===== config.mk =====
export PLATFORM = asap7
export DESIGN_NAME = alu_seq_flat
export DESIGN_NICKNAME = d
export VERILOG_FILES = /design/src/rtl/alu_seq_if.sv /design/src/rtl/alu_seq.sv /design/src/flat_wrapper.sv
export SDC_FILE = /design/constraint.sdc
export NUM_CORES = 1
export LEC_CHECK = 0
export ABC_CLOCK_PERIOD_IN_PS = 561
export BUFFER_PORTS_ARGS = -buffer_cell BUFx4_ASAP7_75t_R
export CAP_MARGIN = 20
export CORE_ASPECT_RATIO = 1.1
export CORE_UTILIZATION = 50
export CORNER = TC
export DETAILED_ROUTE_END_ITERATION = 16
export PLACE_DENSITY = 0.76
export SLEW_MARGIN = 10
export SYNTH_ARGS = -nofsm -noshare
export SYNTH_HDL_FRONTEND = slang
export SYNTH_SLANG_ARGS = --single-unit

===== constraint.sdc =====
# times in ps, capacitances in fF
create_clock -name clk -period 561 [get_ports clk]
set_clock_uncertainty 15 [all_clocks]
set_input_delay 56.1 -clock clk [delete_from_list [all_inputs] [get_ports clk]]
set_output_delay 56.1 -clock clk [all_outputs]
set_load 2 [all_outputs]

===== src/rtl/alu_seq_if.sv =====
// Request/response bundle for alu_seq: operands and start in, status and result out.
interface alu_seq_if #(parameter int WIDTH = 8);
    logic             start;
    logic [2:0]       mode;
    logic [WIDTH-1:0] ac;
    logic [WIDTH-1:0] dr;
    logic             busy;
    logic             done;
    logic [WIDTH-1:0] result;
    logic             e;

    modport master (output start, mode, ac, dr, input busy, done, result, e);
    modport slave  (input start, mode, ac, dr, output busy, done, result, e);
endinterface


===== src/rtl/alu_seq.sv =====
// Sequential ALU: seven single-cycle ops plus a WIDTH-cycle unsigned shift-add multiply.
module alu_seq #(
    parameter int WIDTH = 8
) (
    input  logic   clk,
    input  logic   rst,
    alu_seq_if.slave bus
);
    localparam int CW = (WIDTH > 1) ? $clog2(WIDTH) : 1;

    typedef enum logic {IDLE, MUL} state_t;

    state_t             state_q, state_d;
    logic [WIDTH-1:0]   result_q, result_d;
    logic               e_q, e_d;
    logic               done_q, done_d;
    logic [2*WIDTH-1:0] mcand_q, mcand_d;
    logic [WIDTH-1:0]   mplier_q, mplier_d;
    logic [2*WIDTH-1:0] acc_q, acc_d;
    logic [CW-1:0]      cnt_q, cnt_d;

    logic [WIDTH:0]     sum;
    logic [2*WIDTH-1:0] acc_next;

    always_comb begin
        state_d  = state_q;
        result_d = result_q;
        e_d      = e_q;
        done_d   = 1'b0;
        mcand_d  = mcand_q;
        mplier_d = mplier_q;
        acc_d    = acc_q;
        cnt_d    = cnt_q;
        sum      = {1'b0, bus.ac} + {1'b0, bus.dr};
        acc_next = acc_q + (mplier_q[0] ? mcand_q : '0);

        case (state_q)
            IDLE: begin
                if (bus.start) begin
                    done_d = 1'b1;
                    case (bus.mode)
                        3'b000: begin result_d = sum[WIDTH-1:0];         e_d = sum[WIDTH];        end
                        3'b001: begin result_d = bus.dr << 1;            e_d = bus.dr[WIDTH-1];   end
                        3'b010: begin result_d = ~(bus.ac ^ bus.dr);                              end
                        3'b011: begin result_d = bus.dr >> 1;            e_d = bus.dr[0];         end
                        3'b100: begin result_d = bus.dr;                                          end
                        3'b101: begin result_d = bus.ac;                                          end
                        3'b110: begin result_d = ~bus.dr + WIDTH'(1);    e_d = (bus.dr == '0);    end
                        default: begin
                            // Multiply: operands are latched here so later input changes are ignored
                            done_d   = 1'b0;
                            state_d  = MUL;
                            mcand_d  = {{WIDTH{1'b0}}, bus.ac};
                            mplier_d = bus.dr;
                            acc_d    = '0;
                            cnt_d    = '0;
                        end
                    endcase
                end
            end
            MUL: begin
                acc_d    = acc_next;
                mcand_d  = mcand_q << 1;
                mplier_d = mplier_q >> 1;
                cnt_d    = cnt_q + CW'(1);
                if (cnt_q == CW'(WIDTH - 1)) begin
                    result_d = acc_next[WIDTH-1:0];
                    e_d      = |acc_next[2*WIDTH-1:WIDTH];
                    done_d   = 1'b1;
                    state_d  = IDLE;
                end
            end
            default: state_d = IDLE;
        endcase
    end

    always_ff @(posedge clk) begin
        if (rst) begin
            state_q  <= IDLE;
            result_q <= '0;
            e_q      <= 1'b0;
            done_q   <= 1'b0;
            mcand_q  <= '0;
            mplier_q <= '0;
            acc_q    <= '0;
            cnt_q    <= '0;
        end else begin
            state_q  <= state_d;
            result_q <= result_d;
            e_q      <= e_d;
            done_q   <= done_d;
            mcand_q  <= mcand_d;
            mplier_q <= mplier_d;
            acc_q    <= acc_d;
            cnt_q    <= cnt_d;
        end
    end

    assign bus.busy   = (state_q == MUL);
    assign bus.done   = done_q;
    assign bus.result = result_q;
    assign bus.e      = e_q;
endmodule


===== src/flat_wrapper.sv =====
// flat-port wrapper written by rule: the top's interface ports become plain ports
module alu_seq_flat 
#(
    parameter int WIDTH = 8
)
  (clk, rst, bus_start, bus_mode, bus_ac, bus_dr, bus_busy, bus_done, bus_result, bus_e);
  alu_seq_if #(.WIDTH(WIDTH)) bus_i ();
  input  logic clk;
  input  logic rst;
  input wire logic [$bits(bus_i.start)-1:0] bus_start;
  input wire logic [$bits(bus_i.mode)-1:0] bus_mode;
  input wire logic [$bits(bus_i.ac)-1:0] bus_ac;
  input wire logic [$bits(bus_i.dr)-1:0] bus_dr;
  output wire logic [$bits(bus_i.busy)-1:0] bus_busy;
  output wire logic [$bits(bus_i.done)-1:0] bus_done;
  output wire logic [$bits(bus_i.result)-1:0] bus_result;
  output wire logic [$bits(bus_i.e)-1:0] bus_e;
  assign bus_i.start = bus_start;
  assign bus_i.mode = bus_mode;
  assign bus_i.ac = bus_ac;
  assign bus_i.dr = bus_dr;
  assign bus_busy = bus_i.busy;
  assign bus_done = bus_i.done;
  assign bus_result = bus_i.result;
  assign bus_e = bus_i.e;
  alu_seq #(.WIDTH(WIDTH)) u_core (.clk(clk), .rst(rst), .bus(bus_i));
endmodule

Word-level counts from Yosys, hierarchy flattened
Index checks and enable logic that the tools add are counted.

storage, ports and cells
  register bits = 54
  logic and storage cells = 64
  output and inout bits = 11
  input port bits = 22

operators by class
  add/sub/neg operators = 4
  reduce and logical (&&, ||, !) cells = 7
  multiplexer cells = 29
  equality and inequality tests = 12
  bitwise gates (word level) = 4

operators with widths
  kind                                                                    count
  16-bit two-way mux                                                      5
  16-bit case mux with 2 select lines                                     2
  8-bit case mux with 7 select lines                                      1
  8-bit two-way mux                                                       4
  8-bit case mux with 2 select lines                                      2
  16-bit adder                                                            1
  8-bit NOT                                                               2
  3-bit equality test (second input constant)                             4
  8-bit by 8-bit adder with 9-bit output                                  1
  8-bit by 1-bit adder with 8-bit output (second input constant)          1
  8-bit zero test                                                         1
  1-bit two-way mux                                                       8
  8-bit != test (second input constant)                                   1
  8-bit OR reduction                                                      1
  8-bit bitwise XOR                                                       1
  7-bit OR reduction                                                      1
  3-bit by 2-bit equality test with 1-bit output (second input constant)  2
  3-bit two-way mux                                                       2
  2-bit != test (second input constant)                                   3
  1-bit case mux with 2 select lines                                      3
  3-bit case mux with 2 select lines                                      1
  3-bit AND reduction                                                     2
  5-bit != test (second input constant)                                   1
  1-bit case mux with 4 select lines                                      1
  5 further kinds                                                         5

Logic depth before layout (Yosys ltp)
Gate-level depths: netlist (run 1).

  depth in word-level cells = 5
  gate-level depth with buffers = 14
  gate-level depth less buffers = 14

Least setup slack after synthesis (run 1)
No wires, ideal clock.

  kind = register to register
  from = register u_core.mplier_q[0]
  to = register u_core.e_q (netlist: u_core.bus.e)
  cell stages (with the launch flop) = 14
  arrival time = 460.0 ps
  library setup time = 6.2 ps
  buffers on the path = 4
  data required time = 539.8 ps
  slack = 79.8 ps
  period minus slack after synthesis = 481.2 ps
  path through = DFFHQNx1 BUFx6f BUFx4f BUFx3 BUFx2 OR2x2 FAx1 OA211x2 OR3x1 AOI21x1 XNOR2x2 OR3x1 OR5x1 OA31x2

between the ends
  word-level cells in the longest chain between the ends = 5

RTL lines
  what                                RTL line       RTL
  start: declaration                  alu_seq.sv:18  logic [WIDTH-1:0] mplier_q, mplier_d;
  start signal: assignment            alu_seq.sv:93  mplier_q <= mplier_d;
  16-bit two-way mux                  alu_seq.sv:35  acc_next = acc_q + (mplier_q[0] ? mcand_q : '0);
  16-bit adder                        alu_seq.sv:35
  8-bit OR reduction                  alu_seq.sv:68  e_d = |acc_next[2*WIDTH-1:WIDTH];
  1-bit two-way mux                   alu_seq.sv:66  if (cnt_q == CW'(WIDTH - 1)) begin
  1-bit case mux with 2 select lines  alu_seq.sv:37  case (state_q)
  end signal: assignment              alu_seq.sv:81  e_q <= 1'b0;
  end signal: assignment              alu_seq.sv:90  e_q <= e_d;
  end: declaration                    alu_seq.sv:15  logic e_q, e_d;

No other way between the ends. The select of a mux whose other input is x is not followed.
A chain may end at the register's enable or synchronous reset.

Worst setup path after layout (run 1)
Ends and elaborated chain as after synthesis.

==> results.tsv, run 1 <==
stage	metric	value	unit
sta	post-layout minimum cycle time	425.7	ps
clock_tree	CTS root buf	BUFx4	
synthesis	synthesized instance count	579	
sta	Fin Hold WS	19.91	ps
synthesis	Seq/Total Area, Yosys	0.2225	
worst_setup_path	critical path endpoint category	register	
sta	Slew @ Worst Pin	203.9	ps
floorplanning	num rows	45	
floorplanning	I/O pin total	33	
synthesis	Synth area leaders	DFFHQNx1 (22%), XNOR2x2 (6.8%), NOR2x1 (5.6%)	
synthesis	simple logic cell fraction of the synthesized area	0.2571	
worst_setup_path	slowest CP cell	DFFHQNx2	
synthesis	Netlist Area Pre-Place	70.79	sq um
placed_design	Placed Area	73.13	sq um
sta	Final Hold Vio Count	0	
drt	DR vias	5267	
synthesis	synth warn	1	
finish	design area	74.84	sq um
finish	Fill cells	694	
power_and_ir_drop	P_sw	75.00	uW
floorplanning	Starting Density	0.5162	
power_and_ir_drop	sw frac	0.2725	
global_routing	global-route wire length before repair	2.290	mm
synthesis	post-synthesis compound-gate area fraction	0.3193	
sta	worst rel slew slack	0.3628	
clock_tree	Worst-path clk slew	32	ps
power_and_ir_drop	PD cells	3677	nW/um^2
synthesis	top cells by count, synth	DFFHQNx1 (54), INVx1 (54), NOR2x1 (45), AND2x2 (42), BUFx2 (38)	
global_routing	vias in the first global route	4722	
placed_design	PortBufs	32	
finish	Syn-to-layout area delta	5.726	%
power_and_ir_drop	internal power	200.1	uW
synthesis	Yosys cell types	46	
synthesis	leading area contributor after synthesis	DFFHQNx1	
power_and_ir_drop	clock power share	0.341	
sta	Tcrit/Tclk final	0.7588	
floorplanning	Chip Width	13.34	um
worst_setup_path	Worst setup SP type	register	
clock_tree	H-tree Lvls	2	
worst_setup_path	crit-path cells	BUFx6f > OA21x2 > OR4x1 > OR3x1 > OA211x2 > OA21x2 > XNOR2x1 > OR5x1 > OA31x2	
drt	DRT iter0 DRCs	137	
clock_tree	clk buf depth	2	
power_and_ir_drop	Peak VDD IR	0.002845	V
placed_design	GPL Wtd Cong	0.5482	
finish	Multi-input gate area	48.68	sq um
outcome	status	finished, final reports clean	
clock_tree	worst skew pair latency	62	ps
power_and_ir_drop	combinational share of power	0.225	
worst_setup_path	crit-path max FO	47	
drt	Pre-antenna DRT Iters	4	
finish	Final #Nets	599	
drt	vias per inst	7.932	
drt	DR WL/cell	2.155	um
clock_tree	postcts setup bufs	0	
synthesis	post-synth top area share	0.2225	
worst_setup_path	CP Data Required Time	606	ps
sta	max frequency	2349	MHz
drt	DRC viols	0	
worst_setup_path	Crit Path Category	reg -> reg	
worst_setup_path	CP max stage delay	75	ps
drt	Final ANT Viol Nets	0	
hold_path	Hold Crit Class	in -> reg	
floorplanning	DIE AREA	193.2	sq um
global_routing	grt ovf	0	
finish	Sequential Area	15.76	sq um
power_and_ir_drop	leak pwr	67.99	nW
floorplanning	Core ar.	137.1	sq um
worst_setup_path	WP data arrival	471	ps
clock_tree	CTS tree	done	
floorplanning	die height	14.48	um
sta	setup_tns	0	ps
drt	WL final	1.431	mm
power_and_ir_drop	sequential fraction of design power	0.434	
synthesis	syn nets	605	
sta	Pins Over Slew Limit	0	
sta	unrepaired setup endpoints after global routing	false	
global_routing	Total GRT Usage	0.08956	
job	Max-cap violations	0	
worst_setup_path	CP most frequent cell	OA21x2	
clock_tree	TritonCTS Buffers	5	
finish	share of layout cells above drive strength 1	0.3920	
clock_tree	# clock sinks	54	
synthesis	Post-synth ARST share	0	
synthesis	ys flop type	DFFHQNx1	
synthesis	Synth Area per Inst	0.1223	sq um
synthesis	FF+latch count, synth	54	
synthesis	largest family of logic cells by synthesized area	compound AO/OA/AOI/OAI gates	
clock_tree	Hold Buf Count CTS	0	
synthesis	adder-cell share of the synthesized area	0.02451	
global_routing	largest net degree at the start of global routing	48	
placed_design	HPWL after DPL	1.051	mm
clock_tree	CTS resizes	0	
sta	Final setup viols	0	
synthesis	xor/xnor share of the synthesized area	0.08671	
finish	final antenna diode count	0	
==> power by group through the flow <==
stage | sequential, mW | combinational [mW] | clock (mW)
floorplan | 0.124 | 0.0500 | 0
global placement | 0.125 | 0.0608 | 0
detailed placement | 0.125 | 0.0616 | 0
CTS | 0.120 | 0.0617 | 0.0941
global route | 0.120 | 0.0645 | 0.0973
finish | 0.119 | 0.0619 | 0.0938
==> cells in the final DEF (no fill, tap or decap), types with 12 or more instances in the layout <==
master    Yosys  layout
AOI21x1      12      12
OR3x1        24      24
OA222x2      15      15
XNOR2x2      30      30
AND2x2       42      42
INVx1        54      54
BUFx4         1      37
DFFHQNx1     54      53
NAND2x1      19      19
AO21x1       37      36
OA21x2       29      29
NOR2x1       45      45
OAI22x1      15      15
OR2x2        17      17
AND3x1       19      19
OA211x2      16      16
==> kinds of logic (layout without fill, tap and decap cells) <==
| kind of cell | count (synthesis) | count (layout) |
|---|---|---|
| AOI/OAI and AO/OA | 177 | 177 |
| xor gates and xnor gates | 38 | 38 |
| adders and majority gates | 11 | 11 |
| buffers and inverters | 103 | 98 |
| DFF | 54 | 54 |
| and+or+nand+nor | 196 | 196 |
==> area by class of cell <==
class | instances | share of cell area
Clock buffer | 7 | 0.01851
Clock inverter | 1 | 0.004286
Inverter | 55 | 0.03234
Multi-Input combinational cell | 422 | 0.6505
Sequential cell | 54 | 0.2106
Tap cell | 90 | 0.03507
Timing Repair Buffer | 35 | 0.04870
==> stage by stage <==
| stage | worst slack [ps] | cells | utilization | total power, mW |
|---|---|---|---|---|
| floorplan | 79.80 | 579 | - | 0.1739 |
| global route | 118.8 | 664 | 0.5458 | 0.2815 |
| detailed placement | 112.4 | 656 | 0.5333 | 0.1862 |
| global placement | 115.4 | 656 | 0.5333 | 0.1854 |
| CTS | 132.7 | 664 | 0.5458 | 0.2754 |
| finish | 135.3 | 664 | 0.5458 | 0.2752 |
==> state kept, by name (all words and copies together) (netlist names) <==
register,flops
u_core.acc_q,16
u_core.mcand_q,16
u_core.bus.result,8
u_core.mplier_q,8
u_core.cnt_q,3
u_core.bus.busy,1
u_core.bus.done,1
u_core.bus.e,1
==> worst max-delay path: cells and delay by family, from the launching register on <==
kind                      cells  cell delay [ps]
AOI/OAI and AO/OA             4              123
xor gates and xnor gates      1               24
DFF                           1               75
buffers and inverters         1               40
and+or+nand+nor               3              127
==> per-layer routing <==
metal,GRT usage,wire (um),vias up,part of all wire
M1,-,-,2039,-
M2,0.1994,509,2872,0.36
M5,0.01659,32,0,0.022
M7,0,0,-,0
M3,0.1964,778,312,0.54
M4,0.01729,110,44,0.077
M6,0,0,0,0
==> final timing paths <==
kind              slack, ps                   end  depth (start not counted)            startpoint
setup / recovery        135          u_core.bus.e                          9    u_core.mplier_q[0]
hold / removal           20  u_core.bus.result[7]                          2                   rst
setup reg to reg        135          u_core.bus.e                          9    u_core.mplier_q[0]
hold reg to reg          43  u_core.bus.result[6]                          1  u_core.bus.result[6]
(Power assumes the default switching activity.)
==> inputs of run 2 (changes only) <==
Settings changed: ABC_CLOCK_PERIOD_IN_PS 561 to 370, PLACE_DENSITY 0.76 to 0.78.
Clock period 561 ps to 370 ps, I/O delays scaled along.
==> run 2 against run 1 <==
The flow now finishes with violations (setup timing). Utilization is 4.1 points higher. Critical path depth grew 1. Fmax up 3.4%. Setup slack got worse by 180 ps. Via count rose by 6.4%. Sequential power rose by 52%. Clock-buffer cell count decreased by 1. Critical path type unchanged. Final area is 7.5% higher. First-iteration DRC count grew 14%.
==> results.tsv, run 2 (synthesis results as in run 1) <==
stage	metric	value	unit
drt	M3 Wirelength	833	um
power_and_ir_drop	PD cells	4639	nW/um^2
clock_tree	Hold Buf Count CTS	0	
clock_tree	TritonCTS Buffers	5	
worst_setup_path	CP Data Required Time	413	ps
floorplanning	num rows	45	
placed_design	placed cells	717	
clock_tree	Worst-path clk slew	33	ps
sta	post-layout minimum cycle time	411.9	ps
sta	Pins Over Slew Limit	0	
sta	unrepaired setup endpoints after global routing	true	
power_and_ir_drop	Peak VDD IR	0.002288	V
power_and_ir_drop	P_sw	112.4	uW
global_routing	largest net degree at the start of global routing	28	
finish	final antenna diode count	0	
power_and_ir_drop	leak pwr	80.36	nW
clock_tree	worst skew pair latency	62	ps
clock_tree	H-tree Lvls	2	
drt	DRT iter0 DRCs	156	
finish	final std cells w/o fill	727	
finish	share of layout cells above drive strength 1	0.4600	
global_routing	global-route wire length before repair	2.442	mm
drt	top sig layer	M5	
global_routing	grt ovf	0	
floorplanning	die height	14.48	um
worst_setup_path	Worst setup SP type	register	
sta	Final Hold Vio Count	0	
power_and_ir_drop	sequential fraction of design power	0.484	
finish	most common cell after layout, fill and taps aside	BUFx3	
sta	Slew @ Worst Pin	119.0	ps
floorplanning	Chip Width	13.34	um
drt	DR WL M4	118	um
sta	worst rel slew slack	0.6282	
floorplanning	I/O pin total	33	
worst_setup_path	Crit Path Category	reg -> reg	
finish	most frequent cells in the layout	BUFx3 (59), INVx1 (54), DFFHQNx1 (53)	
placed_design	HPWL after DPL	1.145	mm
floorplanning	Starting Density	0.5162	
global_routing	Total GRT Usage	0.09488	
sta	Tcrit/Tclk final	1.113	
power_and_ir_drop	sw frac	0.3011	
drt	WL final	1.499	mm
sta	Final WS setup	-41.86	ps
drt	DR WL/cell	2.062	um
drt	DRC viols	0	
floorplanning	Core ar.	137.1	sq um
sta	Final setup viols	9	
hold_path	hold path depth	2	
placed_design	PortBufs	32	
global_routing	vias in the first global route	5202	
outcome	failing checks	setup timing	
floorplanning	DIE AREA	193.2	sq um
finish	design area	80.44	sq um
worst_setup_path	Register-to-Register Path Depth	10	
drt	vias per inst	7.707	
placed_design	GPL Wtd Cong	0.5509	
drt	Pre-antenna DRT Iters	4	
clock_tree	clk buf depth	2	
finish	Fill cells	690	
power_and_ir_drop	combinational share of power	0.268	
power_and_ir_drop	internal power	260.7	uW
finish	Syn-to-layout area delta	13.64	%
worst_setup_path	crit-path max FO	16	
worst_setup_path	WP data arrival	455	ps
clock_tree	CTS tree	done	
clock_tree	# clock sinks	54	
clock_tree	CTS root buf	BUFx4	
drt	Final ANT Viol Nets	0	
worst_setup_path	critical path endpoint category	register	
sta	Fin Hold WS	4.878	ps
outcome	status	finished, violations left	
drt	wire length on M2	503	um
finish	largest registers	u_core.acc_q x16, u_core.mcand_q x16	
finish	Final #Nets	662	
placed_design	Placed Area	78.72	sq um
hold_path	Hold Crit Class	in -> reg	
power_and_ir_drop	clock power share	0.247	
sta	max frequency	2428	MHz
job	Max-cap violations	0	
drt	DR vias	5603	
[run 2: metal layers]
metal	vias up	track usage
M3	321	0.2184
M4	43	0.02018
M7	-	0
M1	2168	-
M5	0	0.01957
M6	0	0
M2	3071	0.1957
[run 2: power by group through the flow]
stage	Clock [mW]	Combinational [mW]	Sequential, mW
after floorplan	0	0.0766	0.188
after CTS	0.0926	0.0999	0.181
after detailed placement	0	0.0990	0.188
after global routing	0.0975	0.104	0.181
final	0.0923	0.100	0.181
after global placement	0	0.0981	0.188
[run 2: cell type report]
type                       count  area [sq um]  share of cell area
clock buffer                   6        0.6269            0.007794
clock inverter                 2        0.3937            0.004894
inverter                      55         2.420             0.03009
multi-input combinational    422         48.93              0.6083
sequential                    54         15.76              0.1959
tap                           90         2.624             0.03263
timing repair buffer          98         9.681              0.1204
[run 2: metrics by stage]
step	power, mW	setup WS, ps	util	setup TNS (ps)
floorplan	0.2646	-56.93	-	-229.2
global placement	0.2864	-45.56	0.5741	-169.3
detailed placement	0.2874	-47.68	0.5741	-193.9
CTS	0.3732	-33.99	0.5855	-123.0
global route	0.3829	-47.43	0.5866	-256.6
finish	0.3732	-41.86	0.5866	-176.5
[run 2: worst max-delay path, stage by stage, from the launching register on]
cell	delay [ps]
DFFHQNx2	80
BUFx12f	31
BUFx12f	27
OA21x2	27
OR2x2	25
OR3x1	32
OA211x2	32
OA21x2	21
XNOR2x1	25
OR5x1	54
OA31x2	27
[run 2: worst paths after layout]
check,start,to,slack [ps]
setup / recovery,u_core.mplier_q[0],u_core.bus.e,-42
hold / removal,rst,u_core.bus.result[3],5
setup reg to reg,u_core.mplier_q[0],u_core.bus.e,-42
hold reg to reg,u_core.bus.result[6],u_core.bus.result[6],44
[run 2: what timing repair did]
item / in CTS / in global routing
pin swaps: 7 / 9
resized for setup: 7 / 1
endpoints found under the setup margin: 8 / 13
setup buffers: 1 / 3
endpoints found under the hold margin: 0 / 0
